`config.mk`:
```
export PLATFORM = ihp-sg13g2
export DESIGN_NAME = axis_pattern_generator
export DESIGN_NICKNAME = d
export VERILOG_FILES = /design/src/rtl/axis_pattern_pkg.sv /design/src/rtl/axis_pattern_src.sv /design/src/rtl/axis_pattern_generator.sv
export SDC_FILE = /design/constraint.sdc
export NUM_CORES = 1
export LEC_CHECK = 0
export BUFFER_PORTS_ARGS = -buffer_cell sg13g2_buf_1
export CAP_MARGIN = 5
export CORE_MARGIN = 25
export CORE_UTILIZATION = 32
export CTS_CLUSTER_DIAMETER = 100
export CTS_CLUSTER_SIZE = 8
export DETAILED_ROUTE_END_ITERATION = 8
export SYNTH_ARGS = -nofsm -noshare
export SYNTH_HDL_FRONTEND = slang
export SYNTH_SLANG_ARGS = --single-unit
```
`constraint.sdc`:
```
create_clock -name m_axis_aclk -period 2.5 [get_ports m_axis_aclk]
set_clock_uncertainty 0.15 [all_clocks]
set_input_delay 0.375 -clock m_axis_aclk [delete_from_list [all_inputs] [get_ports m_axis_aclk]]
set_output_delay 0.375 -clock m_axis_aclk [all_outputs]
set_load 0.05 [all_outputs]
```
`src/rtl/axis_pattern_pkg.sv`:
```
// Shared mode encoding and PRBS-31 definitions for the AXI4-Stream pattern generator.
package axis_pattern_pkg;

   typedef enum logic [1:0] {
      MODE_COUNTER = 2'b00,
      MODE_PRBS    = 2'b01,
      MODE_WALK    = 2'b10,
      MODE_CONST   = 2'b11
   } mode_e;

   localparam int unsigned PRBS_LEN   = 31;
   localparam int unsigned PRBS_TAP_A = 31;
   localparam int unsigned PRBS_TAP_B = 28;

   // One Fibonacci shift of x^31 + x^28 + 1; feedback enters at bit 0.
   function automatic logic [PRBS_LEN-1:0] prbs_step(input logic [PRBS_LEN-1:0] s);
      return {s[PRBS_LEN-2:0], s[PRBS_TAP_A-1] ^ s[PRBS_TAP_B-1]};
   endfunction

endpackage

```
`src/rtl/axis_pattern_src.sv`:
```
// Per-mode pattern state; presents the next sample combinationally and advances
// only the state of the currently selected mode when advance_i is high.
module axis_pattern_src
   import axis_pattern_pkg::*;
#(
   parameter int unsigned DATA_WIDTH    = 32,
   parameter int unsigned COUNTER_START = 0,
   parameter int unsigned COUNTER_END   = 255,
   parameter int unsigned COUNTER_INCR  = 1,
   parameter logic [30:0] PRBS_SEED     = 31'h7FFFFFFF,
   parameter logic [31:0] CONST_VALUE   = 32'hA5A5A5A5
) (
   input  logic                  clk_i,
   input  logic                  rst_ni,
   input  mode_e                 mode_i,
   input  logic                  advance_i,
   output logic [DATA_WIDTH-1:0] sample_o
);

   localparam int unsigned IDX_W = $clog2(DATA_WIDTH);

   localparam logic [DATA_WIDTH-1:0] CNT_START = DATA_WIDTH'(COUNTER_START);
   localparam logic [DATA_WIDTH-1:0] CNT_END   = DATA_WIDTH'(COUNTER_END);
   localparam logic [DATA_WIDTH-1:0] CNT_INCR  = DATA_WIDTH'(COUNTER_INCR);
   localparam logic [DATA_WIDTH-1:0] CONST_VAL = DATA_WIDTH'(CONST_VALUE);
   localparam logic [DATA_WIDTH-1:0] WALK_ONE  = DATA_WIDTH'(1);
   localparam logic [IDX_W-1:0]      IDX_LAST  = IDX_W'(DATA_WIDTH - 1);

   logic [DATA_WIDTH-1:0] cnt_q,  cnt_d;
   logic [PRBS_LEN-1:0]   lfsr_q, lfsr_d;
   logic [IDX_W-1:0]      idx_q,  idx_d;

   always_ff @(posedge clk_i or negedge rst_ni) begin
      if (!rst_ni) begin
         cnt_q  <= CNT_START;
         lfsr_q <= PRBS_SEED;
         idx_q  <= '0;
      end else begin
         cnt_q  <= cnt_d;
         lfsr_q <= lfsr_d;
         idx_q  <= idx_d;
      end
   end

   always_comb begin
      cnt_d    = cnt_q;
      lfsr_d   = lfsr_q;
      idx_d    = idx_q;
      sample_o = '0;
      case (mode_i)
         MODE_COUNTER: begin
            sample_o = cnt_q;
            if (advance_i) cnt_d = (cnt_q >= CNT_END) ? CNT_START : cnt_q + CNT_INCR;
         end
         MODE_PRBS: begin
            sample_o = DATA_WIDTH'(lfsr_q);
            if (advance_i) lfsr_d = prbs_step(lfsr_q);
         end
         MODE_WALK: begin
            sample_o = WALK_ONE << idx_q;
            if (advance_i) idx_d = (idx_q == IDX_LAST) ? '0 : idx_q + IDX_W'(1);
         end
         MODE_CONST: begin
            sample_o = CONST_VAL;
         end
         default: sample_o = '0;
      endcase
   end

endmodule

```
`src/rtl/axis_pattern_generator.sv`:
```
// AXI4-Stream test-pattern source: sample-rate divider, tick credits with drop
// counting, TLAST framing and a registered master output stage.
module axis_pattern_generator
   import axis_pattern_pkg::*;
#(
   parameter int unsigned DATA_WIDTH    = 32,
   parameter int unsigned COUNTER_START = 0,
   parameter int unsigned COUNTER_END   = 255,
   parameter int unsigned COUNTER_INCR  = 1,
   parameter int unsigned DIVIDER       = 5,
   parameter int unsigned MAX_PENDING   = 8,
   parameter int unsigned FRAME_LEN     = 256,
   parameter logic [30:0] PRBS_SEED     = 31'h7FFFFFFF,
   parameter logic [31:0] CONST_VALUE   = 32'hA5A5A5A5
) (
   input  logic                               m_axis_aclk,
   input  logic                               m_axis_aresetn,
   input  logic                               enable,
   input  logic [1:0]                         mode,
   input  logic                               m_axis_tready,
   output logic [DATA_WIDTH-1:0]              m_axis_tdata,
   output logic                               m_axis_tvalid,
   output logic                               m_axis_tlast,
   output logic [15:0]                        overflow_cnt,
   output logic [$clog2(MAX_PENDING+1)-1:0]   pending
);

   localparam int unsigned PEND_W = $clog2(MAX_PENDING + 1);
   localparam int unsigned DIV_W  = (DIVIDER > 1) ? $clog2(DIVIDER) : 1;
   localparam int unsigned BEAT_W = (FRAME_LEN > 1) ? $clog2(FRAME_LEN) : 1;

   localparam logic [DIV_W-1:0]  DIV_RELOAD = DIV_W'(DIVIDER - 1);
   localparam logic [PEND_W-1:0] PEND_MAX   = PEND_W'(MAX_PENDING);
   localparam logic [BEAT_W-1:0] BEAT_LAST  = BEAT_W'(FRAME_LEN - 1);

   logic [DIV_W-1:0]      div_q,    div_d;
   logic [PEND_W-1:0]     pend_q,   pend_d;
   logic [15:0]           ovf_q,    ovf_d;
   logic [BEAT_W-1:0]     beat_q,   beat_d;
   logic [DATA_WIDTH-1:0] tdata_q,  tdata_d;
   logic                  tvalid_q, tvalid_d;
   logic                  tlast_q,  tlast_d;

   logic                  tick, load, drop;
   logic [DATA_WIDTH-1:0] sample;

   axis_pattern_src #(
      .DATA_WIDTH    (DATA_WIDTH),
      .COUNTER_START (COUNTER_START),
      .COUNTER_END   (COUNTER_END),
      .COUNTER_INCR  (COUNTER_INCR),
      .PRBS_SEED     (PRBS_SEED),
      .CONST_VALUE   (CONST_VALUE)
   ) u_src (
      .clk_i     (m_axis_aclk),
      .rst_ni    (m_axis_aresetn),
      .mode_i    (mode_e'(mode)),
      .advance_i (load),
      .sample_o  (sample)
   );

   always_ff @(posedge m_axis_aclk or negedge m_axis_aresetn) begin
      if (!m_axis_aresetn) begin
         div_q    <= DIV_RELOAD;
         pend_q   <= '0;
         ovf_q    <= '0;
         beat_q   <= '0;
         tdata_q  <= '0;
         tvalid_q <= 1'b0;
         tlast_q  <= 1'b0;
      end else begin
         div_q    <= div_d;
         pend_q   <= pend_d;
         ovf_q    <= ovf_d;
         beat_q   <= beat_d;
         tdata_q  <= tdata_d;
         tvalid_q <= tvalid_d;
         tlast_q  <= tlast_d;
      end
   end

   // A load is allowed whenever the output slot is empty or is being consumed this cycle.
   always_comb begin
      tick  = (div_q == '0) && enable;
      load  = (pend_q != '0) && (!tvalid_q || m_axis_tready);
      drop  = tick && !load && (pend_q == PEND_MAX);
      div_d = (div_q == '0) ? DIV_RELOAD : div_q - DIV_W'(1);

      pend_d = pend_q;
      if (tick && !load && !drop) pend_d = pend_q + PEND_W'(1);
      else if (load && !tick)     pend_d = pend_q - PEND_W'(1);

      ovf_d = ovf_q;
      if (drop && (ovf_q != 16'hFFFF)) ovf_d = ovf_q + 16'd1;

      beat_d   = beat_q;
      tdata_d  = tdata_q;
      tvalid_d = tvalid_q;
      tlast_d  = tlast_q;
      if (load) begin
         tdata_d  = sample;
         tvalid_d = 1'b1;
         tlast_d  = (beat_q == BEAT_LAST);
         beat_d   = (beat_q == BEAT_LAST) ? '0 : beat_q + BEAT_W'(1);
      end else if (tvalid_q && m_axis_tready) begin
         tvalid_d = 1'b0;
      end
   end

   assign m_axis_tdata  = tdata_q;
   assign m_axis_tvalid = tvalid_q;
   assign m_axis_tlast  = tlast_q;
   assign overflow_cnt  = ovf_q;
   assign pending       = pend_q;

endmodule
```
# [After elaboration in Yosys (flattened, before gate mapping)]
# Index checks and enable logic that the tools add are counted.
[op_classes] add_sub_neg=7 mul=0 div=0 n_lt_le_gt_ge=1 eq_ne=7 shifts=1 mux=9 n_bitwise=1 n_reduce_logical=21
[ops] operator="one-hot mux 32 bit (4 select lines)" n=1
[ops] operator="adder 32 x 1 -> 32 bit (second input constant)" n=1
[ops] operator="greater-or-equal comparator 32 x 8 -> 1 bit (second input constant)" n=1
[ops] operator="2-to-1 mux 32 bit" n=1
[ops] operator="left shift 1 x 5 -> 32 bit (first input constant)" n=1
[ops] operator="adder 16 x 1 -> 16 bit (second input constant)" n=1
[ops] operator="inequality test 16 bit (second input constant)" n=1
[ops] operator="adder 8 x 1 -> 8 bit (second input constant)" n=1
[ops] operator="== test 8 bit (second input constant)" n=1
[ops] operator="logical AND 1 bit" n=8
[ops] operator="2-to-1 mux 4 bit" n=2
[ops] operator="2-to-1 mux 8 bit" n=1
[ops] operator="AND reduction 2 bit" n=3
[ops] operator="adder 5 x 1 -> 5 bit (second input constant)" n=1
[ops] operator="== test 5 bit (second input constant)" n=1
[ops] operator="2-to-1 mux 5 bit" n=1
[ops] operator="adder 4 x 1 -> 4 bit (second input constant)" n=1
[ops] operator="== test 2 bit (second input constant)" n=2
[ops] operator="== test 4 bit (second input constant)" n=1
[ops] operator="logical NOT 1 bit" n=4
[ops] operator="nonzero test 2 bit" n=2
[ops] operator="nonzero test 4 bit" n=1
[ops] operator="subtractor 4 x 1 -> 4 bit (second input constant)" n=1
[ops] operator="logical NOT 3 bit" n=1
[ops] operator="other kinds (7)" n=8
[totals] regBits=133 latch_bits=0 ramBits=0 mem_bits_ro=0 input_bits=6 out_inout_bits=54 wordCells=57 n_memories=0

# [Logic depth before layout (Yosys ltp)]
# Gate-level depths: netlist of run 1.
[depth] ltp_word=9 mapped_depth=8

# [Modules after synthesis]
# From an unflattened synthesis of run 1, not the netlist that was laid out.
[hier_totals] cells_unflattened=458 hier_area_um2=9383.8
[modules_own_cells] mod="axis_pattern_generator" instances=1 cells_each=205 area_each_um2=4953.2
[modules_own_cells] mod="axis_pattern_src" instances=1 cells_each=253 area_each_um2=4430.5

# [Least setup slack after synthesis of run 1]
# No wires, ideal clock.
[synth_timing] path_kind="flip-flop to flip-flop" startpoint="register ovf_q[0], in the netlist overflow_cnt[0]" endpoint="register ovf_q[11], in the netlist overflow_cnt[11]" setup_ns=0.121 t_arrival_ns=1.285 path_slack_ns=0.943 stages_incl_launch_ff=7 period_less_slack_ns=1.557 path_cell_list="dfrbpq_1 -> and3_1 -> buf_1 -> nand3_1 -> nor4_2 -> nand3_1 -> mux2_1"
[synth_between] elab_chain_cells=2 elab_cells_between_ends=3 classes_between="1 x add/sub; 1 x eq/ne; 1 x reduce/logical"
[synth_rtl] item="start, declared" line_no="axis_pattern_generator.sv:38" source="logic [15:0] ovf_q, ovf_d;"
[synth_rtl] item="start signal, assigned" line_no="axis_pattern_generator.sv:74" source="ovf_q <= ovf_d;"
[synth_rtl] item="branches (longest 2 deep; another with adder 16 x 1 -> 16 bit)"
# Several ways; the timed one is not identified.
# A chain may end at the register's enable or synchronous reset.

# [Final worst setup path of run 1]
[layout_timing] startpoint="register pend_q[1], in the netlist pending[1]" endpoint="register u_src.lfsr_q[8]"
[layout_between] elab_chain_cells=3
[layout_rtl] item="start, declared" line_no="axis_pattern_generator.sv:37" source="logic [PEND_W-1:0] pend_q, pend_d;"
[layout_rtl] item="start signal, assigned" line_no="axis_pattern_generator.sv:73" source="pend_q <= pend_d;"
[layout_rtl] item="nonzero test 4 bit" line_no="axis_pattern_generator.sv:85" source="load = (pend_q != '0) && (!tvalid_q || m_axis_tready);"
[layout_rtl] item="logical AND 1 bit" line_no="axis_pattern_generator.sv:85"
[layout_rtl] item="AND reduction 2 bit (no line)"
[layout_rtl] item="end signal, assigned" line_no="axis_pattern_src.sv:40" source="lfsr_q <= lfsr_d;"
[layout_rtl] item="end, declared" line_no="axis_pattern_src.sv:30" source="logic [PRBS_LEN-1:0] lfsr_q, lfsr_d;"
# No other way between the ends.

==> flow_summary.yaml, run 1 <==
power_and_ir_drop:
  seqPwrFrac_pct: 55.4
  p_per_area_nw_per_um2: 560
  p_leak_uw: 1.11
  switching_power_uw: 1500
  power.total_uw: 5750
  combPwrFrac_pct: 19.5
  vdd_drop_max_mv: 9.85
  power_frac_clock_pct: 25.1
  p_sw_share_pct: 26.1
  power.internal_uw: 4250
cells_and_area:
  final_cell_mix: "dfrbpq_1 (109), buf_1 (103), o21ai_1 (46)"
  n_antenna_cell: 0
  fill_cells: 1677
  multi_input_area_sq_um: 3360
  fin_area_sq_um: 10300
  drive_gt1_share_pct: 4.54
  seq_area_sq_um: 5340
  final_common_cell: "dfrbpq_1"
  nets: 556
  syn2layout_area_growth_pct: 14.1
synthesis:
  yosys.area.top_type_share_pct: 59.3
  yosysWarnings: 1
  synth_xor_area_share_pct: 5.32
  synthMuxAreaShare_pct: 6.85
  synthSimpleGateAreaFrac_pct: 14.3
  post-synth-top-area-cell: "dfrbpq_1"
  synth_compound_area_share_pct: 10.9
  netlist_top_cells_area: "dfrbpq_1 (59%), mux2_1 (6.9%), o21ai_1 (4.6%)"
  synth_cell_types: 31
  ys_seq_area_share_pct: 59.3
  synth_area_sq_um: 9000
  synth-seq-cells: 109
  synth_nets: 463
  synth_comb_area_leader: "simple AND/OR/NAND/NOR gates"
  avgSynthCellArea_sq_um: 19.7
  syn-instance-count: 457
sta:
  drv_fanout: 1
  min_period_ns: 1.61
  fmaxAchievable_mhz: 622
  finalHoldViolCount: 0
  drv_slew: 0
  setup_violations: 0
  tns_ns: 0
  max_slew_margin_pct: 86.1
  worstMarginPinSlew_ns: 0.350
  finalCritPeriodShare_pct: 64.3
  hold-worst-slack_ns: 0.135
  rsz0062_at_grt: "false"
  fin_ws_ns: 0.891
clock_tree:
  cts_setup_buffers: 0
  cts_buffer_depth: 2
  clk_latency_ns: 0.30
  cts.sinks: 109
  hold_buffers: 0
  htree_num_levels: 4
  cts.clk_slew.worst_paths_ns: 0.03
  cts_inserted_buffers: 17
  ctsResizeCount: 0
  clockRootBuffer: "buf_8"
  cts_tree: "built"
drt:
  ant_nets: 0
  wl_metal2_mm: 8.93
  wl_metal3_mm: 7.70
  vias_per_cell: 6.52
  routed_wl_mm: 17.1
  wl_metal4_um: 461
  post_drt_wl_per_cell_um: 31.0
  drt_pass1_iterations: 4
  post-route-drc-count: 0
  dr_total_vias: 3594
  drtIter0Drc: 180
worst_setup_path:
  ff2ff_setup_slack_ns: 0.89
  end_kind: "flip-flop"
  required_ns: 2.53
  critPathMaxFanout: 8
  path_class: "reg -> reg"
  path_buf_inv: 2
  rr_endpoint: "u_src.lfsr_q[8]"
  max_stage_delay_ns: 0.24
  cp_cell_sequence: "nor4_2, nor2_2, nand3_1, buf_1, buf_1, mux2_1"
  crit_top_cell: "buf_1"
  start_kind: "flip-flop"
  path_depth: 6
  reg2reg_depth: 6
  cp.arrival_ns: 1.64
  r2r_start: "pending[1]"
  crit_path_top_delay_cell: "dfrbpq_1"
  crit_family: "simple AND/OR/NAND/NOR gates"
global_route:
  grt_pass1_vias: 3836
  grt_first_pass_wirelength_mm: 26.5
  antenna_found_initial: 0
  grt_use_total_pct: 4.89
  grt_max_degree: 17
  overflow: 0
place:
  gp_congestion: 0.524
  hpwl_mm: 13.5
  post_dp_cell_area_sq_um: 9510
  io_buffers: 59
  place_ws_ns: 0.820
die:
  pin_count: 60
  die-area_sq_um: 47400
  core_sq_um: 27200
  die_h_um: 218
  nWellTaps: 0
  rows: 43
  floorplan.die.width_um: 218
  initial_core_util_pct: 33.2
min_path:
  whs_path_depth: 1
  whs_endpoint: "u_src.cnt_q[7]"
  hold_path.startpoint: "u_src.cnt_q[7]"
  hp-class: "reg -> reg"
run_status:
  violations: "fanout limit"
  status: "finished, violations left"
run:
  maxCapViolations: 0
[power groups by stage]
stage	Clock (uW)	Sequential [uW]	Combinational, uW
final	1450	3190	1120
after global routing	1520	3240	1220
after CTS	1460	3190	1140
after detailed placement	0	3210	1140
after global placement	0	3200	1120
after floorplan	0	3470	531
[Yosys cell counts]
cell type	number
a221oi_1	7
inv_1	11
nand2_1	44
o21ai_1	46
nor3_1	9
a21oi_1	34
nand4_1	6
nand2b_1	8
nor2b_1	12
and2_1	12
nor4_1	2
nor2_1	13
and3_1	5
nand3_1	16
nor2_2	2
buf_2	7
dfrbpq_1	109
buf_1	20
a21o_1	5
xor2_1	12
buf_8	1
nor3_2	1
xnor2_1	21
nand2_2	2
nand3b_1	2
or2_1	1
buf_4	1
a22oi_1	8
nor4_2	3
and4_1	3
mux2_1	34
[cells by family after synthesis]
| logic type | count (synthesis) |
|---|---|
| simple gates | 141 |
| compound gates | 100 |
| flops | 109 |
| mux | 34 |
| xor+xnor | 33 |
| buf+inv | 40 |
[final cells by class]
class,count,area share [%]
flip-flops and latches,109,52.0
multi-input cells,308,32.7
inverters,11,0.583
clock inverters,3,0.159
repair buffers,103,7.28
clock buffers,17,7.30
[flip-flops by register name, summed over array words and instances (netlist names)]
signal / cells
beat_q: 8
div_q: 3
m_axis_tdata: 32
m_axis_tlast: 1
m_axis_tvalid: 1
overflow_cnt: 16
pending: 4
u_src.cnt_q: 8
u_src.idx_q: 5
u_src.lfsr_q: 31
[per-layer routing]
| layer | GRT usage, % | vias up | part of all wire, % |
|---|---|---|---|
| Metal2 | 11.6 | 1674 | 52 |
| Metal3 | 8.02 | 51 | 45 |
| Metal5 | 0 | - | 0 |
| Metal1 | - | 1869 | - |
| Metal4 | 0.340 | 0 | 2.7 |
[stage by stage]
stage / utilization (%) / instances
after global placement: 35.0 / 531
after floorplan: - / 457
after global routing: 37.8 / 551
after detailed placement: 35.0 / 531
final: 37.8 / 551
after CTS: 37.8 / 551
[how the worst max path moves through the flow]
| stage | from | to | slack [ns] |
|---|---|---|---|
| 2_1_floorplan | overflow_cnt[0] | overflow_cnt[11] | 0.94 |
| 6_report | pending[1] | u_src.lfsr_q[8] | 0.89 |
| 4_1_cts | pending[1] | u_src.lfsr_q[8] | 0.89 |
| 3_3_place_gp | m_axis_tready | m_axis_tdata[21] | 0.87 |
| 3_5_place_dp | m_axis_tready | m_axis_tdata[22] | 0.82 |
| 5_1_grt | pending[1] | u_src.lfsr_q[8] | 0.77 |
Note: power is estimated with default switching activity, not from simulation.
==> run 2: changes to the inputs <==
- ABC_AREA: default -> 1
- clock period: 2.5 -> 1.7 ns (I/O delays scaled with it)
==> flow_summary.yaml, run 2 <==
die:
  nWellTaps: 0
  pin_count: 60
  die-area_sq_um: 48500
  rows: 44
  initial_core_util_pct: 32.9
  floorplan.die.width_um: 220
  core_sq_um: 28200
  die_h_um: 220
synthesis:
  synth_nets: 562
  synth_cell_types: 30
  avgSynthCellArea_sq_um: 16.7
  synthFlopType: "dfrbpq_1"
  synth_area_sq_um: 9280
  yosys-top-cells-count: "dfrbpq_1 (109), inv_1 (75), nor2_1 (63)"
  ys_seq_area_share_pct: 57.5
  syn-instance-count: 556
  post-synth-top-area-cell: "dfrbpq_1"
  netlist_top_cells_area: "dfrbpq_1 (58%), nor2_1 (4.9%), nand2_1 (4.7%)"
  yosys.area.top_type_share_pct: 57.5
  yosysWarnings: 1
  synth-seq-cells: 109
  yosys.cell_count.top_type: "dfrbpq_1"
place:
  gp_congestion: 0.507
  place_ws_ns: 0.0539
  hpwl_mm: 13.5
  io_buffers: 59
worst_setup_path:
  reg2reg_depth: 11
  critPathMaxFanout: 8
  end_kind: "flip-flop"
  path_class: "reg -> reg"
  cp.arrival_ns: 1.73
  start_kind: "flip-flop"
  required_ns: 1.73
cells_and_area:
  largest_reg_flops: 32
  multi_input_area_sq_um: 3280
  drive_gt1_share_pct: 10.8
  fin_util_pct: 38.7
  nets: 687
  syn2layout_area_growth_pct: 17.6
  n_antenna_cell: 0
  fill_cells: 1762
  seq_area_sq_um: 5350
  final_cell_mix: "buf_1 (125), dfrbpq_1 (105), inv_1 (77)"
  final_common_cell: "buf_1"
clock_tree:
  cts_buffer_depth: 2
  cts_inserted_buffers: 17
  cts.clk_slew.worst_paths_ns: 0.03
  cts.sinks: 109
  cts_tree: "built"
  clockRootBuffer: "buf_8"
  clk_latency_ns: 0.30
  htree_num_levels: 4
sta:
  fmaxAchievable_mhz: 589
  drv_slew: 0
  worstMarginPinSlew_ns: 0.322
  min_period_ns: 1.70
  setup_violations: 0
  fin_ws_ns: 0.00124
  finalHoldViolCount: 0
  rsz0062_at_grt: "true"
  max_slew_margin_pct: 87.2
  drv_fanout: 1
  finalCritPeriodShare_pct: 99.9
global_route:
  antenna_found_initial: 0
  grt_pass1_vias: 4167
  grt_use_total_pct: 4.92
  grt_first_pass_wirelength_mm: 27.1
  overflow: 0
  grt_max_degree: 17
drt:
  dr_total_vias: 4015
  post-route-drc-count: 0
  drtIter0Drc: 163
  drt_pass1_iterations: 4
  vias_per_cell: 5.79
  ant_nets: 0
  post_drt_wl_per_cell_um: 25.2
  routed_wl_mm: 17.5
run_status:
  status: "finished, violations left"
  violations: "fanout limit"
min_path:
  hp-class: "reg -> reg"
  whs_path_depth: 1
run:
  maxCapViolations: 0
power_and_ir_drop:
  power.total_uw: 9300
  p_per_area_nw_per_um2: 852
  p_leak_uw: 1.14
  vdd_drop_max_mv: 7.75
run 2: changes by cell type in the layout (fill, tap and decap cells not counted), moves of 7 or more:
cell	change
a21oi_1	+11
nor2b_1	-9
a22oi_1	+21
nand2_1	+14
buf_1	+22
mux2_1	-32
nand4_1	+7
and2_1	-9
o21ai_1	-22
inv_1	+63
nand2_2	+20
buf_2	+13
nor2_1	+48
run 2: repair_timing:
item	in CTS	in global routing
hold buffers	1	0
resized for setup	0	15
endpoints found under the hold margin	1	0
setup endpoints to repair	0	25
setup buffers	0	10
run 2: critical path, cell delays in order (launching register included):
cell      delay (ns)
dfrbpq_2        0.20
nand2_2         0.07
nor3_2          0.09
nand3_1         0.13
nor3_2          0.13
nand3_1         0.16
nor3_2          0.11
nand3_1         0.21
buf_2           0.17
nand3_1         0.07
nand2_2         0.05
nand2_2         0.03
run 2: where the power goes:
group,internal [uW],total [uW],switching [uW]
clock network,1490,2250,752
registers,4630,4960,334
logic,602,2090,1490
run 2: cell type report:
| type | count | share of cell area [%] |
|---|---|---|
| Timing Repair Buffer | 131 | 9.27 |
| Multi-Input combinational cell | 345 | 30.0 |
| Inverter | 77 | 3.89 |
| Clock buffer | 29 | 7.66 |
| Sequential cell | 109 | 49.0 |
| Clock inverter | 3 | 0.150 |
run 2: logic make-up after synthesis:
group / synth area share, %
flops: 57.5
mux: 0.391
simple gates: 20.5
xor+xnor: 3.28
buf+inv: 7.41
compound gates: 10.8
run 2: path summary, 6_finish.rpt:
kind | from | endpoint | slack (ns)
hold / removal | div_q[0] | div_q[0] | 0.11
hold reg to reg | div_q[0] | div_q[0] | 0.11
setup reg to reg | overflow_cnt[0] | overflow_cnt[4] | 0.001
setup / recovery | overflow_cnt[0] | overflow_cnt[4] | 0.001
min in group asynchronous | m_axis_aresetn | u_src.cnt_q[1] | 0.16
max in group asynchronous | m_axis_aresetn | m_axis_tdata[2] | 0.75
run 2: stage by stage:
stage               TNS (ns)  hold slack, ns  cell area, sq um  cells
global placement           0           0.103              9930    651
global route           -1.03           0.142             10900    694
finish                     0           0.113             10900    694
detailed placement         0           0.106              9930    651
floorplan                  0          0.0891              9290    556
CTS                        0           0.115             10800    684
run 2: layer usage:
layer | routed length, um | up-vias | share of wire, % | GRT usage (%)
Metal1 | - | 2176 | - | -
Metal5 | 0 | - | 0 | 0
Metal3 | 7870 | 46 | 45 | 8.28
Metal4 | 274 | 0 | 1.6 | 0
Metal2 | 9340 | 1793 | 53 | 11.8
==> run 3: changes to the inputs <==
- ABC_AREA: 1 -> default
==> flow_summary.yaml, run 3 (synthesized netlist as in run 1, its figures left out) <==
global_route:
  grt_first_pass_wirelength_mm: 26.2
  grt_use_total_pct: 4.85
  overflow: 0
  grt_max_degree: 17
  antenna_found_initial: 0
  grt_pass1_vias: 3814
min_path:
  hp-class: "in -> reg"
  hold_path.startpoint: "m_axis_tready"
  whs_endpoint: "m_axis_tvalid"
  whs_path_depth: 3
cells_and_area:
  seq_area_sq_um: 5340
  nets: 565
  n_antenna_cell: 0
  final_cell_mix: "dfrbpq_1 (109), buf_1 (101), o21ai_1 (46)"
  final_common_cell: "dfrbpq_1"
  syn2layout_area_growth_pct: 15.3
  multi_input_area_sq_um: 3360
  fill_cells: 1666
  fin_util_pct: 38.2
  drive_gt1_share_pct: 6.43
  largest_reg_flops: 32
die:
  die-area_sq_um: 47400
  initial_core_util_pct: 33.2
  nWellTaps: 0
  pin_count: 60
  die_h_um: 218
  rows: 43
  core_sq_um: 27200
  floorplan.die.width_um: 218
clock_tree:
  cts_tree: "built"
  hold_buffers: 0
  ctsResizeCount: 0
  cts_buffer_depth: 2
  clockRootBuffer: "buf_8"
  clk_latency_ns: 0.30
  htree_num_levels: 4
  cts_setup_buffers: 0
  cts.sinks: 109
  cts.clk_slew.worst_paths_ns: 0.03
  cts_inserted_buffers: 17
worst_setup_path:
  path_class: "reg -> reg"
  rr_endpoint: "overflow_cnt[11]"
  reg2reg_depth: 5
  ff2ff_setup_slack_ns: 0.16
  cp.arrival_ns: 1.58
  crit_family: "simple AND/OR/NAND/NOR gates"
  path_buf_inv: 0
  crit_path_top_delay_cell: "nor4_2"
  start_kind: "flip-flop"
  r2r_start: "pending[1]"
  max_stage_delay_ns: 0.32
  end_kind: "flip-flop"
  cp_cell_sequence: "nor3_1, nand2_2, nor4_2, nand3_1, mux2_1"
  critPathMaxFanout: 8
  required_ns: 1.74
sta:
  fmaxAchievable_mhz: 647
  finalCritPeriodShare_pct: 90.9
  finalHoldViolCount: 0
  max_slew_margin_pct: 85.6
  hold-worst-slack_ns: 0.0554
  rsz0062_at_grt: "false"
  setup_violations: 0
  tns_ns: 0
  drv_slew: 0
  drv_fanout: 1
  worstMarginPinSlew_ns: 0.362
  min_period_ns: 1.54
drt:
  drtIter0Drc: 191
  drt_pass1_iterations: 4
  vias_per_cell: 6.52
  routed_wl_mm: 16.9
  post_drt_wl_per_cell_um: 30.2
  post-route-drc-count: 0
  ant_nets: 0
  dr_total_vias: 3649
place:
  gp_congestion: 0.531
  hpwl_mm: 13.1
  io_buffers: 59
power_and_ir_drop:
  vdd_drop_max_mv: 18.6
  p_leak_uw: 1.11
  p_per_area_nw_per_um2: 819
run:
  maxCapViolations: 0
run_status:
  violations: "fanout limit"
  status: "finished, violations left"
-- run 3: layout make-up --
cell class                 count  area share (%)
timing repair buffer         112            8.27
multi-input combinational    308            32.3
clock buffer                  17            7.22
sequential                   109            51.4
clock inverter                 3           0.157
inverter                      11           0.577
-- run 3: per-stage QoR --
step / cells / power [uW] / cell area (sq um) / setup slack, ns
after global placement: 540 / 6380 / 9620 / 0.205
after global routing: 560 / 8840 / 10400 / 0.0315
after detailed placement: 540 / 6430 / 9620 / 0.164
after CTS: 560 / 8580 / 10400 / 0.140
after floorplan: 457 / 5880 / 9000 / 0.143
final: 560 / 8500 / 10400 / 0.155
-- run 3: how the worst max path moves through the flow --
stage / startpoint / end / slack (ns) / depth (start not counted)
5_1_grt: pending[1] / u_src.lfsr_q[9] / 0.03 / 6
2_1_floorplan: overflow_cnt[0] / overflow_cnt[11] / 0.14 / 6
6_report: pending[1] / overflow_cnt[11] / 0.16 / 5
3_3_place_gp: enable / overflow_cnt[11] / 0.20 / 6
4_1_cts: pending[1] / u_src.lfsr_q[9] / 0.14 / 6
3_5_place_dp: pending[1] / u_src.lfsr_q[8] / 0.16 / 6
-- run 3: per-layer routing --
metal | routed length (um) | up-vias | global-route usage [%]
Metal1 | - | 1882 | -
Metal3 | 7920 | 55 | 8.06
Metal5 | 0 | - | 0
Metal4 | 315 | 0 | 0.0551
Metal2 | 8660 | 1712 | 11.6
-- run 3: where the power goes --
group	internal, uW	switching [uW]
logic	534	1150
clock network	1410	718
registers	4330	349
-- run 3: worst reg2reg max path, stage delays in order (launching register included) --
cell and delay (ns):
dfrbpq_1 0.24, nor3_1 0.26, nand2_2 0.14, nor4_2 0.32
nand3_1 0.17, mux2_1 0.15
